$ cat src/rtl/hd_pkg.sv
// Shared definitions for the HD handshake stage and its downstream elastic buffer.
package hd_pkg;

    localparam int unsigned HD_DATA_WIDTH_DEF = 16;

    typedef logic [HD_DATA_WIDTH_DEF-1:0] hd_word_t;

    // Pointer carries one extra wrap bit above the storage index.
    function automatic int unsigned hd_ptr_w(input int unsigned depth);
        return $clog2(depth) + 1;
    endfunction

endpackage

$ cat src/rtl/hd_fifo_ptr.sv
// Wrap-bit pointer counter for hd_fifo; wraps modulo 2**PW (= 2*DEPTH).
module hd_fifo_ptr #(
    parameter int unsigned PW = 3
) (
    input  logic          clk,
    input  logic          rst,
    input  logic          inc,
    output logic [PW-1:0] ptr
);

    always_ff @(posedge clk or negedge rst) begin
        if (!rst) begin
            ptr <= '0;
        end else if (inc) begin
            ptr <= ptr + PW'(1);
        end
    end

endmodule

$ cat src/rtl/hd_fifo.sv
// First-word-fall-through elastic buffer behind the HD stage.
// Define HD_FIFO_LEVEL_EN to add the registered occupancy output `level`.
module hd_fifo
    import hd_pkg::*;
#(
    parameter int unsigned DATA_WIDTH = HD_DATA_WIDTH_DEF,
    parameter int unsigned DEPTH      = 4
) (
    input  logic                          clk,
    input  logic                          rst,
    input  logic                          valid,
    input  logic [DATA_WIDTH-1:0]         data_src,
    output logic                          ready_output,
    output logic                          valid_output,
    output logic [DATA_WIDTH-1:0]         data_dest,
    input  logic                          ready
`ifdef HD_FIFO_LEVEL_EN
    ,
    output logic [hd_ptr_w(DEPTH)-1:0]    level
`endif
);

    localparam int unsigned PW = hd_ptr_w(DEPTH);
    localparam int unsigned AW = PW - 1;

    logic [DATA_WIDTH-1:0] mem [DEPTH];
    logic [PW-1:0]         wp;
    logic [PW-1:0]         rp;
    logic                  full;
    logic                  empty;
    logic                  push;
    logic                  pop;

    assign empty = (wp == rp);
    assign full  = (wp[AW-1:0] == rp[AW-1:0]) && (wp[AW] != rp[AW]);

    assign ready_output = rst && !full;
    assign valid_output = !empty;
    assign data_dest    = mem[rp[AW-1:0]];

    assign push = valid && ready_output;
    assign pop  = valid_output && ready;

    hd_fifo_ptr #(.PW(PW)) u_wp (
        .clk (clk),
        .rst (rst),
        .inc (push),
        .ptr (wp)
    );

    hd_fifo_ptr #(.PW(PW)) u_rp (
        .clk (clk),
        .rst (rst),
        .inc (pop),
        .ptr (rp)
    );

    // Storage is cleared on reset so data_dest reads 0 while the buffer is reset.
    always_ff @(posedge clk or negedge rst) begin
        if (!rst) begin
            for (int unsigned i = 0; i < DEPTH; i++) begin
                mem[i] <= '0;
            end
        end else if (push) begin
            mem[wp[AW-1:0]] <= data_src;
        end
    end

`ifdef HD_FIFO_LEVEL_EN
    always_ff @(posedge clk or negedge rst) begin
        if (!rst) begin
            level <= '0;
        end else if (push && !pop) begin
            level <= level + PW'(1);
        end else if (pop && !push) begin
            level <= level - PW'(1);
        end
    end
`endif

endmodule

$ cat config.mk
export PLATFORM = ihp-sg13g2
export DESIGN_NAME = hd_fifo
export DESIGN_NICKNAME = d
export VERILOG_FILES = /design/src/rtl/hd_pkg.sv /design/src/rtl/hd_fifo_ptr.sv /design/src/rtl/hd_fifo.sv
export SDC_FILE = /design/constraint.sdc
export NUM_CORES = 1
export LEC_CHECK = 0
export ABC_AREA = 0
export BUFFER_PORTS_ARGS = -buffer_cell sg13g2_buf_2
export CAP_MARGIN = 25
export CORE_UTILIZATION = 57
export CTS_CLUSTER_SIZE = 7
export DETAILED_ROUTE_END_ITERATION = 7
export PLACE_DENSITY_LB_ADDON = 0.15
export SYNTH_ARGS = -nofsm -noshare
export SYNTH_HDL_FRONTEND = slang
export SYNTH_SLANG_ARGS = --single-unit
$ cat constraint.sdc
create_clock -name clk -period 1.7 [get_ports clk]
set_clock_uncertainty 0.2 [all_clocks]
set_input_delay 0.085 -clock clk [delete_from_list [all_inputs] [get_ports clk]]
set_output_delay 0.085 -clock clk [all_outputs]
set_load 0.02 [all_outputs]
### Word-level counts from Yosys, hierarchy flattened

Index checks and enable logic that the tools add are counted.

* output and inout port bits: 18
* bits of input ports: 20
* logic and storage cells: 29
* flip-flop bits (word level): 70

* bitwise logic cells: 2
* reduce and logical (&&, ||, !) cells: 7
* add/sub/neg operators: 2
* equal/unequal tests: 3
* order comparisons: 3
* multiplexer cells: 6

Operator list (number)
* bitwise mux 64 bit: 1
* 2-to-1 mux 16 bit: 3
* binary-select mux 16 bit (select 2 bit): 1
* demux 16 bit (select 2 bit): 1
* adder 3 x 1 -> 3 bit, second input constant: 2
* greater-or-equal comparator 3 bit, second input constant: 2
* inverter 2 -> 3 bit: 2
* logical AND 1 bit: 5
* equality test 3 bit: 1
* less-than comparator 3 x 1 -> 1 bit, second input constant: 1
* equality test 2 bit: 1
* zero test 1 bit: 2
* != test 1 bit: 1

### Depth between registers and ports, before layout

Gate-level depths: netlist (run 1).

* word-level depth: 6
* mapped depth: 6
* mapped depth without buffers: 4

### By module

Synthesis (run 1) repeated with hierarchy kept, for this count alone.

* cells, all modules: 195
* area, all modules: 5780.7 um^2

By module, submodules not included
* hd_fifo: times used 1, sequential area each 3135.3 um^2, area an instance 5367.0 um^2, cells each 179
* hd_fifo_ptr: times used 2, sequential area each 147.0 um^2, area an instance 206.8 um^2, cells each 8

### Worst setup path after synthesis (run 1)

No wires, ideal clock.

* path type: flip-flop to flip-flop
* start point: register u_rp.ptr[2]
* end point: register mem[53] in the netlist's numbering
* buffers on the path: 1
* library setup time: 0.122 ns
* path slack: 0.339 ns
* cell stages (with the launch flop): 6
* clock period less this slack: 1.361 ns
* data required time: 1.378 ns
* arrival: 1.039 ns
* cells stage by stage: dfrbpq_1 -> xnor2_1 -> nor3_1 -> nor4_2 -> buf_8 -> mux2_1

* longest elaborated chain between the ends: 5

Ends and longest elaborated chain
* from (decl): line hd_fifo_ptr.sv:8 `output logic [PW-1:0] ptr`
* from (signal assigned): line hd_fifo_ptr.sv:15 `ptr <= ptr + PW'(1);`
* != test 1 bit: line hd_fifo.sv:35 `assign full = (wp[AW-1:0] == rp[AW-1:0]) && (wp[AW] != rp[AW]);`
* logical AND 1 bit: line hd_fifo.sv:35
* zero test 1 bit: line hd_fifo.sv:37 `assign ready_output = rst && !full;`
* logical AND 1 bit: line hd_fifo.sv:37
* logical AND 1 bit: line hd_fifo.sv:41 `assign push = valid && ready_output;`
* to (signal, indexed assignment): line hd_fifo.sv:65 `mem[wp[AW-1:0]] <= data_src;`
* to (decl): line hd_fifo.sv:26 `logic [DATA_WIDTH-1:0] mem [DEPTH];`

No other way between the ends.
A chain may end at the register's enable or synchronous reset.

### Worst setup path after layout (run 1)

* start point: input rst
* end point: register mem[62] in the netlist's numbering

* longest elaborated chain between the ends: 2

Ends and longest elaborated chain
* from (decl): line hd_fifo.sv:10 `input logic rst,`
* logical AND 1 bit: line hd_fifo.sv:37
* logical AND 1 bit: line hd_fifo.sv:41

No other way between the ends.

==> results of run 1 <==
==> cells by family after synthesis <==
group | count (synthesis) | share of synthesized area (%)
compound gates | 5 | 0.9557
simple gates | 20 | 3.441
mux | 80 | 31.09
xor+xnor | 8 | 2.039
buf+inv | 11 | 2.262
flops | 70 | 60.21
==> state kept, by name (all words and copies together), names as in the netlist <==
signal	flops
mem	64
u_rp.ptr	3
u_wp.ptr	3
==> layout make-up <==
class                           instances  area [um^2]  area share [%]
Sequential cell                        70         3429           49.91
Multi-Input combinational cell        113         2137           31.11
Clock inverter                         10        54.43          0.7922
Timing Repair Buffer                   81        852.8           12.41
Clock buffer                           17        391.9           5.704
Inverter                                1        5.443         0.07922
==> worst max-delay path by stage <==
stage	end	slack [ns]	cells after the start
3_3_place_gp	mem[44]	0.28	5
5_1_grt	mem[58]	0.02	7
2_1_floorplan	mem[53]	0.34	5
4_1_cts	mem[48]	0.05	7
3_5_place_dp	mem[40]	0.22	5
6_report	mem[62]	0.08	7
==> repair_timing <==
item | 4_1_cts | 5_1_grt
gates resized for setup | 2 | 2
pin swaps | 0 | 0
setup buffers | 0 | 0
setup endpoints to repair | 13 | 11
hold buffers | 20 | 0
hold endpoints to repair | 76 | 0
cloned | 0 | 0
==> worst max-delay path, stage by stage <==
cell and delay, ns:
dlygate4sd3_1 0.34, buf_2 0.13, nand2_1 0.06, dlygate4sd3_1 0.41, nor4_2 0.21, buf_4 0.21
mux2_1 0.18
==> power breakdown <==
group | internal (W) | switching, W
clock | 0.000725 | 0.000453
combinational | 0.00122 | 0.000872
sequential | 0.00335 | 0.000338
==> synthesized netlist by cell type (all sizes together), types with 2 or more instances <==
library cell	number	area (um^2)
mux2	64	1161
mux4	16	609.6
buf	10	123.4
nor2b	2	18.14
xnor2	7	101.6
o21ai	3	27.22
dfrbpq	70	3429
nor2	2	14.52
nand4	2	21.77
nand3	5	45.36
nand2	3	21.77
==> metrics by stage <==
| step | std cells | hold slack, ns |
|---|---|---|
| after floorplan | 194 | -0.01799 |
| after global placement | 245 | 0.08320 |
| after detailed placement | 245 | 0.08478 |
| after CTS | 292 | 0.1166 |
| after global routing | 292 | 0.1141 |
| final | 292 | 0.1172 |
==> per-layer routing <==
layer	part of all wire (%)	GRT usage, %
Metal4	1.3	0
Metal5	0	0
Metal3	42	11.78
Metal2	57	20.64
==> layout by cell type, fill, tap and decap left out, types with 2 or more instances in the layout <==
cell type | netlist | layout
nand2_1 | 3 | 3
xnor2_1 | 7 | 7
o21ai_1 | 3 | 3
buf_1 | 1 | 18
nand3_1 | 5 | 5
nand4_1 | 2 | 2
mux2_1 | 64 | 64
inv_1 | 1 | 11
dlygate4sd3_1 | 0 | 20
buf_2 | 6 | 42
dfrbpq_1 | 70 | 70
mux4_1 | 16 | 16
nor2_1 | 2 | 2
buf_4 | 1 | 2
buf_8 | 2 | 16
nor2b_1 | 2 | 2
==> metrics.md, run 1 <==
| Metric | Value |
|---|---|
| Static Leak | 239.8 nW |
| Worst skew pair latency | 0.33 ns |
| Syn nets | 214 |
| TritonCTS clock tree | done |
| Register area share after synthesis | 60.21% |
| Final Cell Area | 6871 um^2 |
| DRT Metal2 WL | 5423 um |
| Hold wc startpoint | mem[31] |
| Reg2Reg Capture Point | mem[33] |
| Worst R2R Path Depth | 5 |
| Hold path cells | 1 |
| CP Data Required Time | 1.71 ns |
| Area growth from synthesis to layout | 20.64% |
| Initial antenna violation count | 0 |
| I/O pin total | 38 |
| Post-DR vias/cell | 6.637 |
| Design Power | 0.006958 W |
| Post-DP HPWL | 6780 um |
| Ratio of cells with drive above 1 in the final layout | 21.23% |
| Hold Crit Endpoint | mem[31] |
| Post-place setup slack | 0.2191 ns |
| Grt ovf | 0 |
| First-pass GRT wire length | 15210 um |
| Overall routed net length | 9551 um |
| Clock buffer count from CTS | 17 |
| R2r startpoint | u_rp.ptr[0] |
| Vias | 1938 |
| Hold Violations, Final | 0 |
| Synth unique cells | 24 |
| CTS sink count | 70 |
| N_diodes | 0 |
| Max-slew violations | 0 |
| Setup violations, final | 0 |
| Clk pin slew, worst setup/hold paths | 0.03 ns |
| First DRT Iteration DRCs | 162 |
| Yosys reg bits | 70 |
| Pwr Density | 1013 nW/um^2 |
| CP startpoint | rst |
| RSZ-0062 raised after global routing | false |
| Vias in the first global route | 2172 |
| Area of placed instances | 6087 um^2 |
| Antenna viol nets, final | 0 |
| Core Rows | 26 |
| Crit path time final | 1.619 ns |
| Die W | 135.0 um |
| Metal3 wire length | 4005 um |
| Final setup TNS | 0 ns |
| # H-tree levels | 4 |
| Synth Instances | 194 |
| YS warnings | 1 |
| DRC Markers | 0 |
| Flop2flop setup slack | 0.20 ns |
| # port buffers | 37 |
| Crit start category | input port |
| GRT Util Overall | 7.840% |
| Initial core utilization | 58.32% |
| Top FF cell, synth | dfrbpq_1 |
| Setup WS post-layout | 0.08122 ns |
| Worst slew pin tran | 0.2987 ns |
| Clock Path Buffers | 2 |
| # Taps | 0 |
| Crit Path Max Fanout | 8 |
| Crit Path Class | input port to flip-flop |
| Final design utilization | 70.36% |
| TritonRoute pass-1 iters | 4 |
| Fmax | 0.6177 GHz |
| Total Die Area | 18210 um^2 |
| Routability cong. | 0.4744 |
| Fill cells | 392 |
| CP Data Arrival Time | 1.63 ns |
| Max-fanout violation count | 1 |
| Status | finished with violations |
| MaxCap Viol Count | 0 |
| Fin crit share | 95.22% |
| Per-cell routed wire length | 32.71 um |
| Post-Syn Area per Cell | 29.36 um^2 |
| Failing checks | fanout limit |
| Max_slew headroom | 88.09% |
| Root buffer cell | buf_4 |
| Class of the worst hold path | flip-flop to flip-flop |
| Pin count of the biggest net entering global routing | 17 |
| Die Y | 135.0 um |
| Core footprint | 9765 um^2 |
| Mapped Area | 5695 um^2 |
| NumNets Final | 304 |
| Max IR drop VDD | 9.797 mV |
| Critical Path Sink Type | flip-flop |
| Metal4 routed WL | 121 um |
No activity file was read; power rests on OpenSTA's default activity.
==> run 2: changes to the inputs <==
--- a/config.mk
+++ b/config.mk
@@ -12,6 +12,8 @@
 export CTS_CLUSTER_SIZE = 7
 export DETAILED_ROUTE_END_ITERATION = 7
 export PLACE_DENSITY_LB_ADDON = 0.15
+export SETUP_SLACK_MARGIN = 0.4
 export SYNTH_ARGS = -nofsm -noshare
 export SYNTH_HDL_FRONTEND = slang
+export SYNTH_HIERARCHICAL = 1
 export SYNTH_SLANG_ARGS = --single-unit
==> run 2 against run 1 <==
Net effect: the run still ends with fanout limit unresolved; clock power barely moved; fmax rose by 13%; wire length rose by 2.1%.
==> metrics.md, run 2 <==
| Metric | Value |
|---|---|
| Worst-path cell chain | xor2_1 -> nand2b_2 -> buf_1 -> o21ai_1 -> buf_2 -> buf_8 -> mux2_1 (was dlygate4sd3_1 -> buf_2 -> nand2_1 -> dlygate4sd3_1 -> nor4_2 -> buf_4 -> mux2_1) |
| Critical Path Sink Type | flip-flop (unchanged) |
| RSZ-0062 raised after global routing | true (was false) |
| Status | finished with violations (unchanged) |
| I/O pin total | 38 (unchanged) |
| Overall routed net length | 9755 um (was 9551 um) |
| Ratio of cells with drive above 1 in the final layout | 28.48% (was 21.23%) |
| Static Leak | 230.6 nW (was 239.8 nW) |
| Core footprint | 9859 um^2 (was 9765 um^2) |
| Pwr Density | 1006 nW/um^2 (was 1013 nW/um^2) |
| First-pass GRT wire length | 15030 um (was 15210 um) |
| Fmax | 0.7010 GHz (was 0.6177 GHz) |
| Top Registers | mem x64, u_rp/ptr x3, u_wp/ptr x3 (was mem x64, u_rp.ptr x3, u_wp.ptr x3) |
| Largest family of logic cells by synthesized area | multiplexers (unchanged) |
| # Taps | 0 (unchanged) |
| CTS sink count | 70 (unchanged) |
| Commonest cells after routing, fill and taps aside | mux2_1 (64), dfrbpq_1 (64), buf_2 (39) (was dfrbpq_1 (70), mux2_1 (64), buf_2 (42)) |
| Initial core utilization | 58.63% (was 58.32%) |
| Syn nets | 215 (was 214) |
| Antenna viol nets, final | 0 (unchanged) |
| Fin crit share | 83.91% (was 95.22%) |
| NumNets Final | 321 (was 304) |
| Synth cell count leaders | dfrbpq_1 (70), mux2_1 (64), mux4_1 (16), xor2_1 (5) (was dfrbpq_1 (70), mux2_1 (64), mux4_1 (16), xnor2_1 (7), buf_2 (6)) |
| Synth Instances | 195 (was 194) |
| Vias in the first global route | 2133 (was 2172) |
| Grt ovf | 0 (unchanged) |
| Pin count of the biggest net entering global routing | 17 (unchanged) |
| Setup violations, final | 0 (unchanged) |
| Crit-path slowest cell | xor2_1 (was dlygate4sd3_1) |
| CP max stage delay | 0.20 ns (was 0.41 ns) |
| XOR/XNOR Fraction of Synth Area | 2.260% (was 2.039%) |
| Main area contributors after synthesis | dfrbpq_1 (59%), mux2_1 (20%), mux4_1 (11%) (was dfrbpq_1 (60%), mux2_1 (20%), mux4_1 (11%)) |
| Top FF cell, synth | dfrbpq_1 (unchanged) |
| MaxCap Viol Count | 0 (unchanged) |
| Post-DR vias/cell | 6.272 (was 6.637) |
| Worst path buffer plus inverter count | 3 (was 4) |
| Count leader, synth | dfrbpq_1 (unchanged) |
| Synth unique cells | 20 (was 24) |
| Max-slew violations | 0 (unchanged) |
| Max IR drop VDD | 10.06 mV (was 9.797 mV) |
| N_diodes | 0 (unchanged) |
| Register bank with the most flops | mem (unchanged) |
| Area growth from synthesis to layout | 26.37% (was 20.64%) |
| Initial antenna violation count | 0 (unchanged) |
| Clk pin slew, worst setup/hold paths | 0.03 ns (about the same) |
| Simple-gate share of the synthesized area | 2.417% (was 3.441%) |
| Multiplexer share of the synthesized area | 30.63% (was 31.09%) |
| CP top delay family | buffers and inverters (unchanged) |
| Metal2 Track Usage GR | 20.20% (was 20.64%) |
| Clock buffer count from CTS | 17 (unchanged) |
| Post-DP HPWL | 6610 um (was 6780 um) |
| Class of the worst hold path | input port to async pin (was flip-flop to flip-flop) |
| CP Data Required Time | 1.72 ns (was 1.71 ns) |
| Hold Violations, Final | 0 (unchanged) |
| Crit Path Class | flip-flop to flip-flop (was input port to flip-flop) |
| Post-place setup slack | 0.1812 ns (was 0.2191 ns) |
| Metal3 GRT Util | 11.47% (was 11.78%) |
| Metal4 Use GR | 0% (unchanged) |
| TritonCTS clock tree | done (unchanged) |
| Clock Path Buffers | 2 (unchanged) |
| Register area share after synthesis | 59.32% (was 60.21%) |
| Complex-gate fraction of the synthesized area | 1.036% (was 0.9557%) |
| Failing checks | fanout limit (unchanged) |
| Max-fanout violation count | 1 (unchanged) |
| Core Rows | 26 (unchanged) |
| Setup WS post-layout | 0.2735 ns (was 0.08122 ns) |
| YS warnings | 5 (was 1) |
| # H-tree levels | 4 (unchanged) |
| Mapped Area | 5781 um^2 (was 5695 um^2) |
| Final setup TNS | 0 ns (unchanged) |
| # port buffers | 37 (unchanged) |
| Root buffer cell | buf_4 (unchanged) |
| Worst skew pair latency | 0.33 ns (about the same) |
| CP Data Arrival Time | 1.44 ns (was 1.63 ns) |
| Post-synth top area cell | dfrbpq_1 (unchanged) |
| DRC Markers | 0 (unchanged) |
| Worst slew pin tran | 0.2274 ns (was 0.2987 ns) |
| Crit Path Max Fanout | 6 (was 8) |
| Crit path time final | 1.427 ns (was 1.619 ns) |
| Crit start category | flip-flop (was input port) |
| TritonRoute pass-1 iters | 4 (unchanged) |
| Die W | 135.7 um (was 135.0 um) |
| Total Die Area | 18420 um^2 (was 18210 um^2) |
| GRT busiest layer | Metal2 (unchanged) |
| Synth top area share | 59.32% (was 60.21%) |
| Largest register FFs | 64 (unchanged) |
| Per-cell routed wire length | 31.57 um (was 32.71 um) |
| First DRT Iteration DRCs | 179 (was 162) |
| Vias | 1938 (unchanged) |
| Max_slew headroom | 90.93% (was 88.09%) |
| Routability cong. | 0.4739 (was 0.4744) |
| GRT Util Overall | 7.663% (was 7.840%) |
| Yosys reg bits | 70 (unchanged) |
| Post-Syn Area per Cell | 29.64 um^2 (was 29.36 um^2) |
| Die Y | 135.7 um (was 135.0 um) |
[run 2: power by group]
| group | total, W | switching [W] | internal (W) |
|---|---|---|---|
| Clock | 0.00117 | 0.000447 | 0.000726 |
| Combinational | 0.00246 | 0.000936 | 0.00152 |
| Sequential | 0.00372 | 0.000347 | 0.00337 |
[run 2: kinds of logic (layout without fill, tap and decap cells)]
| kind of cell | Yosys count | count (layout) |
|---|---|---|
| AO/OA/AOI/OAI | 6 | 6 |
| XOR/XNOR | 9 | 9 |
| buffers and inverters | 15 | 129 |
| flip-flops | 70 | 70 |
| multiplexers | 80 | 80 |
| AND/OR/NAND/NOR | 15 | 15 |
[run 2: layout make-up]
type	count	area, um^2
multi-input cells	110	2117
clock buffers	17	391.9
clock inverters	10	54.43
repair buffers	98	1279
inverters	4	21.77
flip-flops and latches	70	3440
fillers	372	2555
[run 2: repair_timing]
item | 4_1_cts | 5_1_grt
setup buffers | 5 | 7
pin swaps | 3 | 5
hold buffers | 22 | 0
gates resized for setup | 37 | 20
hold endpoints to repair | 72 | 0
endpoints found under the setup margin | 74 | 83
[run 2: path summary, 6_finish.rpt]
check	from	endpoint	slack [ns]	cells past startpoint
min in group clk	mem[36]	mem[36]	0.12	1
min	rst	mem[43]	0.05	2
max reg2reg	u_wp/ptr[2]	mem[62]	0.27	7
min reg2reg	mem[36]	mem[36]	0.12	1
max in group asynchronous	rst	mem[21]	0.68	4
max	u_wp/ptr[2]	mem[62]	0.27	7
[run 2: through the flow]
step	util [%]	hold WS (ns)	total power [W]	cells	instance area (um^2)
global placement	61.74	0.08246	0.005696	248	6087
detailed placement	61.74	0.09875	0.005786	248	6087
floorplan	-	-0.01799	0.005176	195	5781
CTS	71.95	0.08685	0.007217	302	7094
global route	74.09	0.05258	0.007691	309	7305
finish	74.09	0.04723	0.007350	309	7305
[run 2: routing by layer]
| metal | vias to the layer above | wire, um |
|---|---|---|
| Metal5 | - | 0 |
| Metal4 | 0 | 87 |
| Metal3 | 18 | 4001 |
| Metal2 | 911 | 5666 |
| Metal1 | 1009 | - |
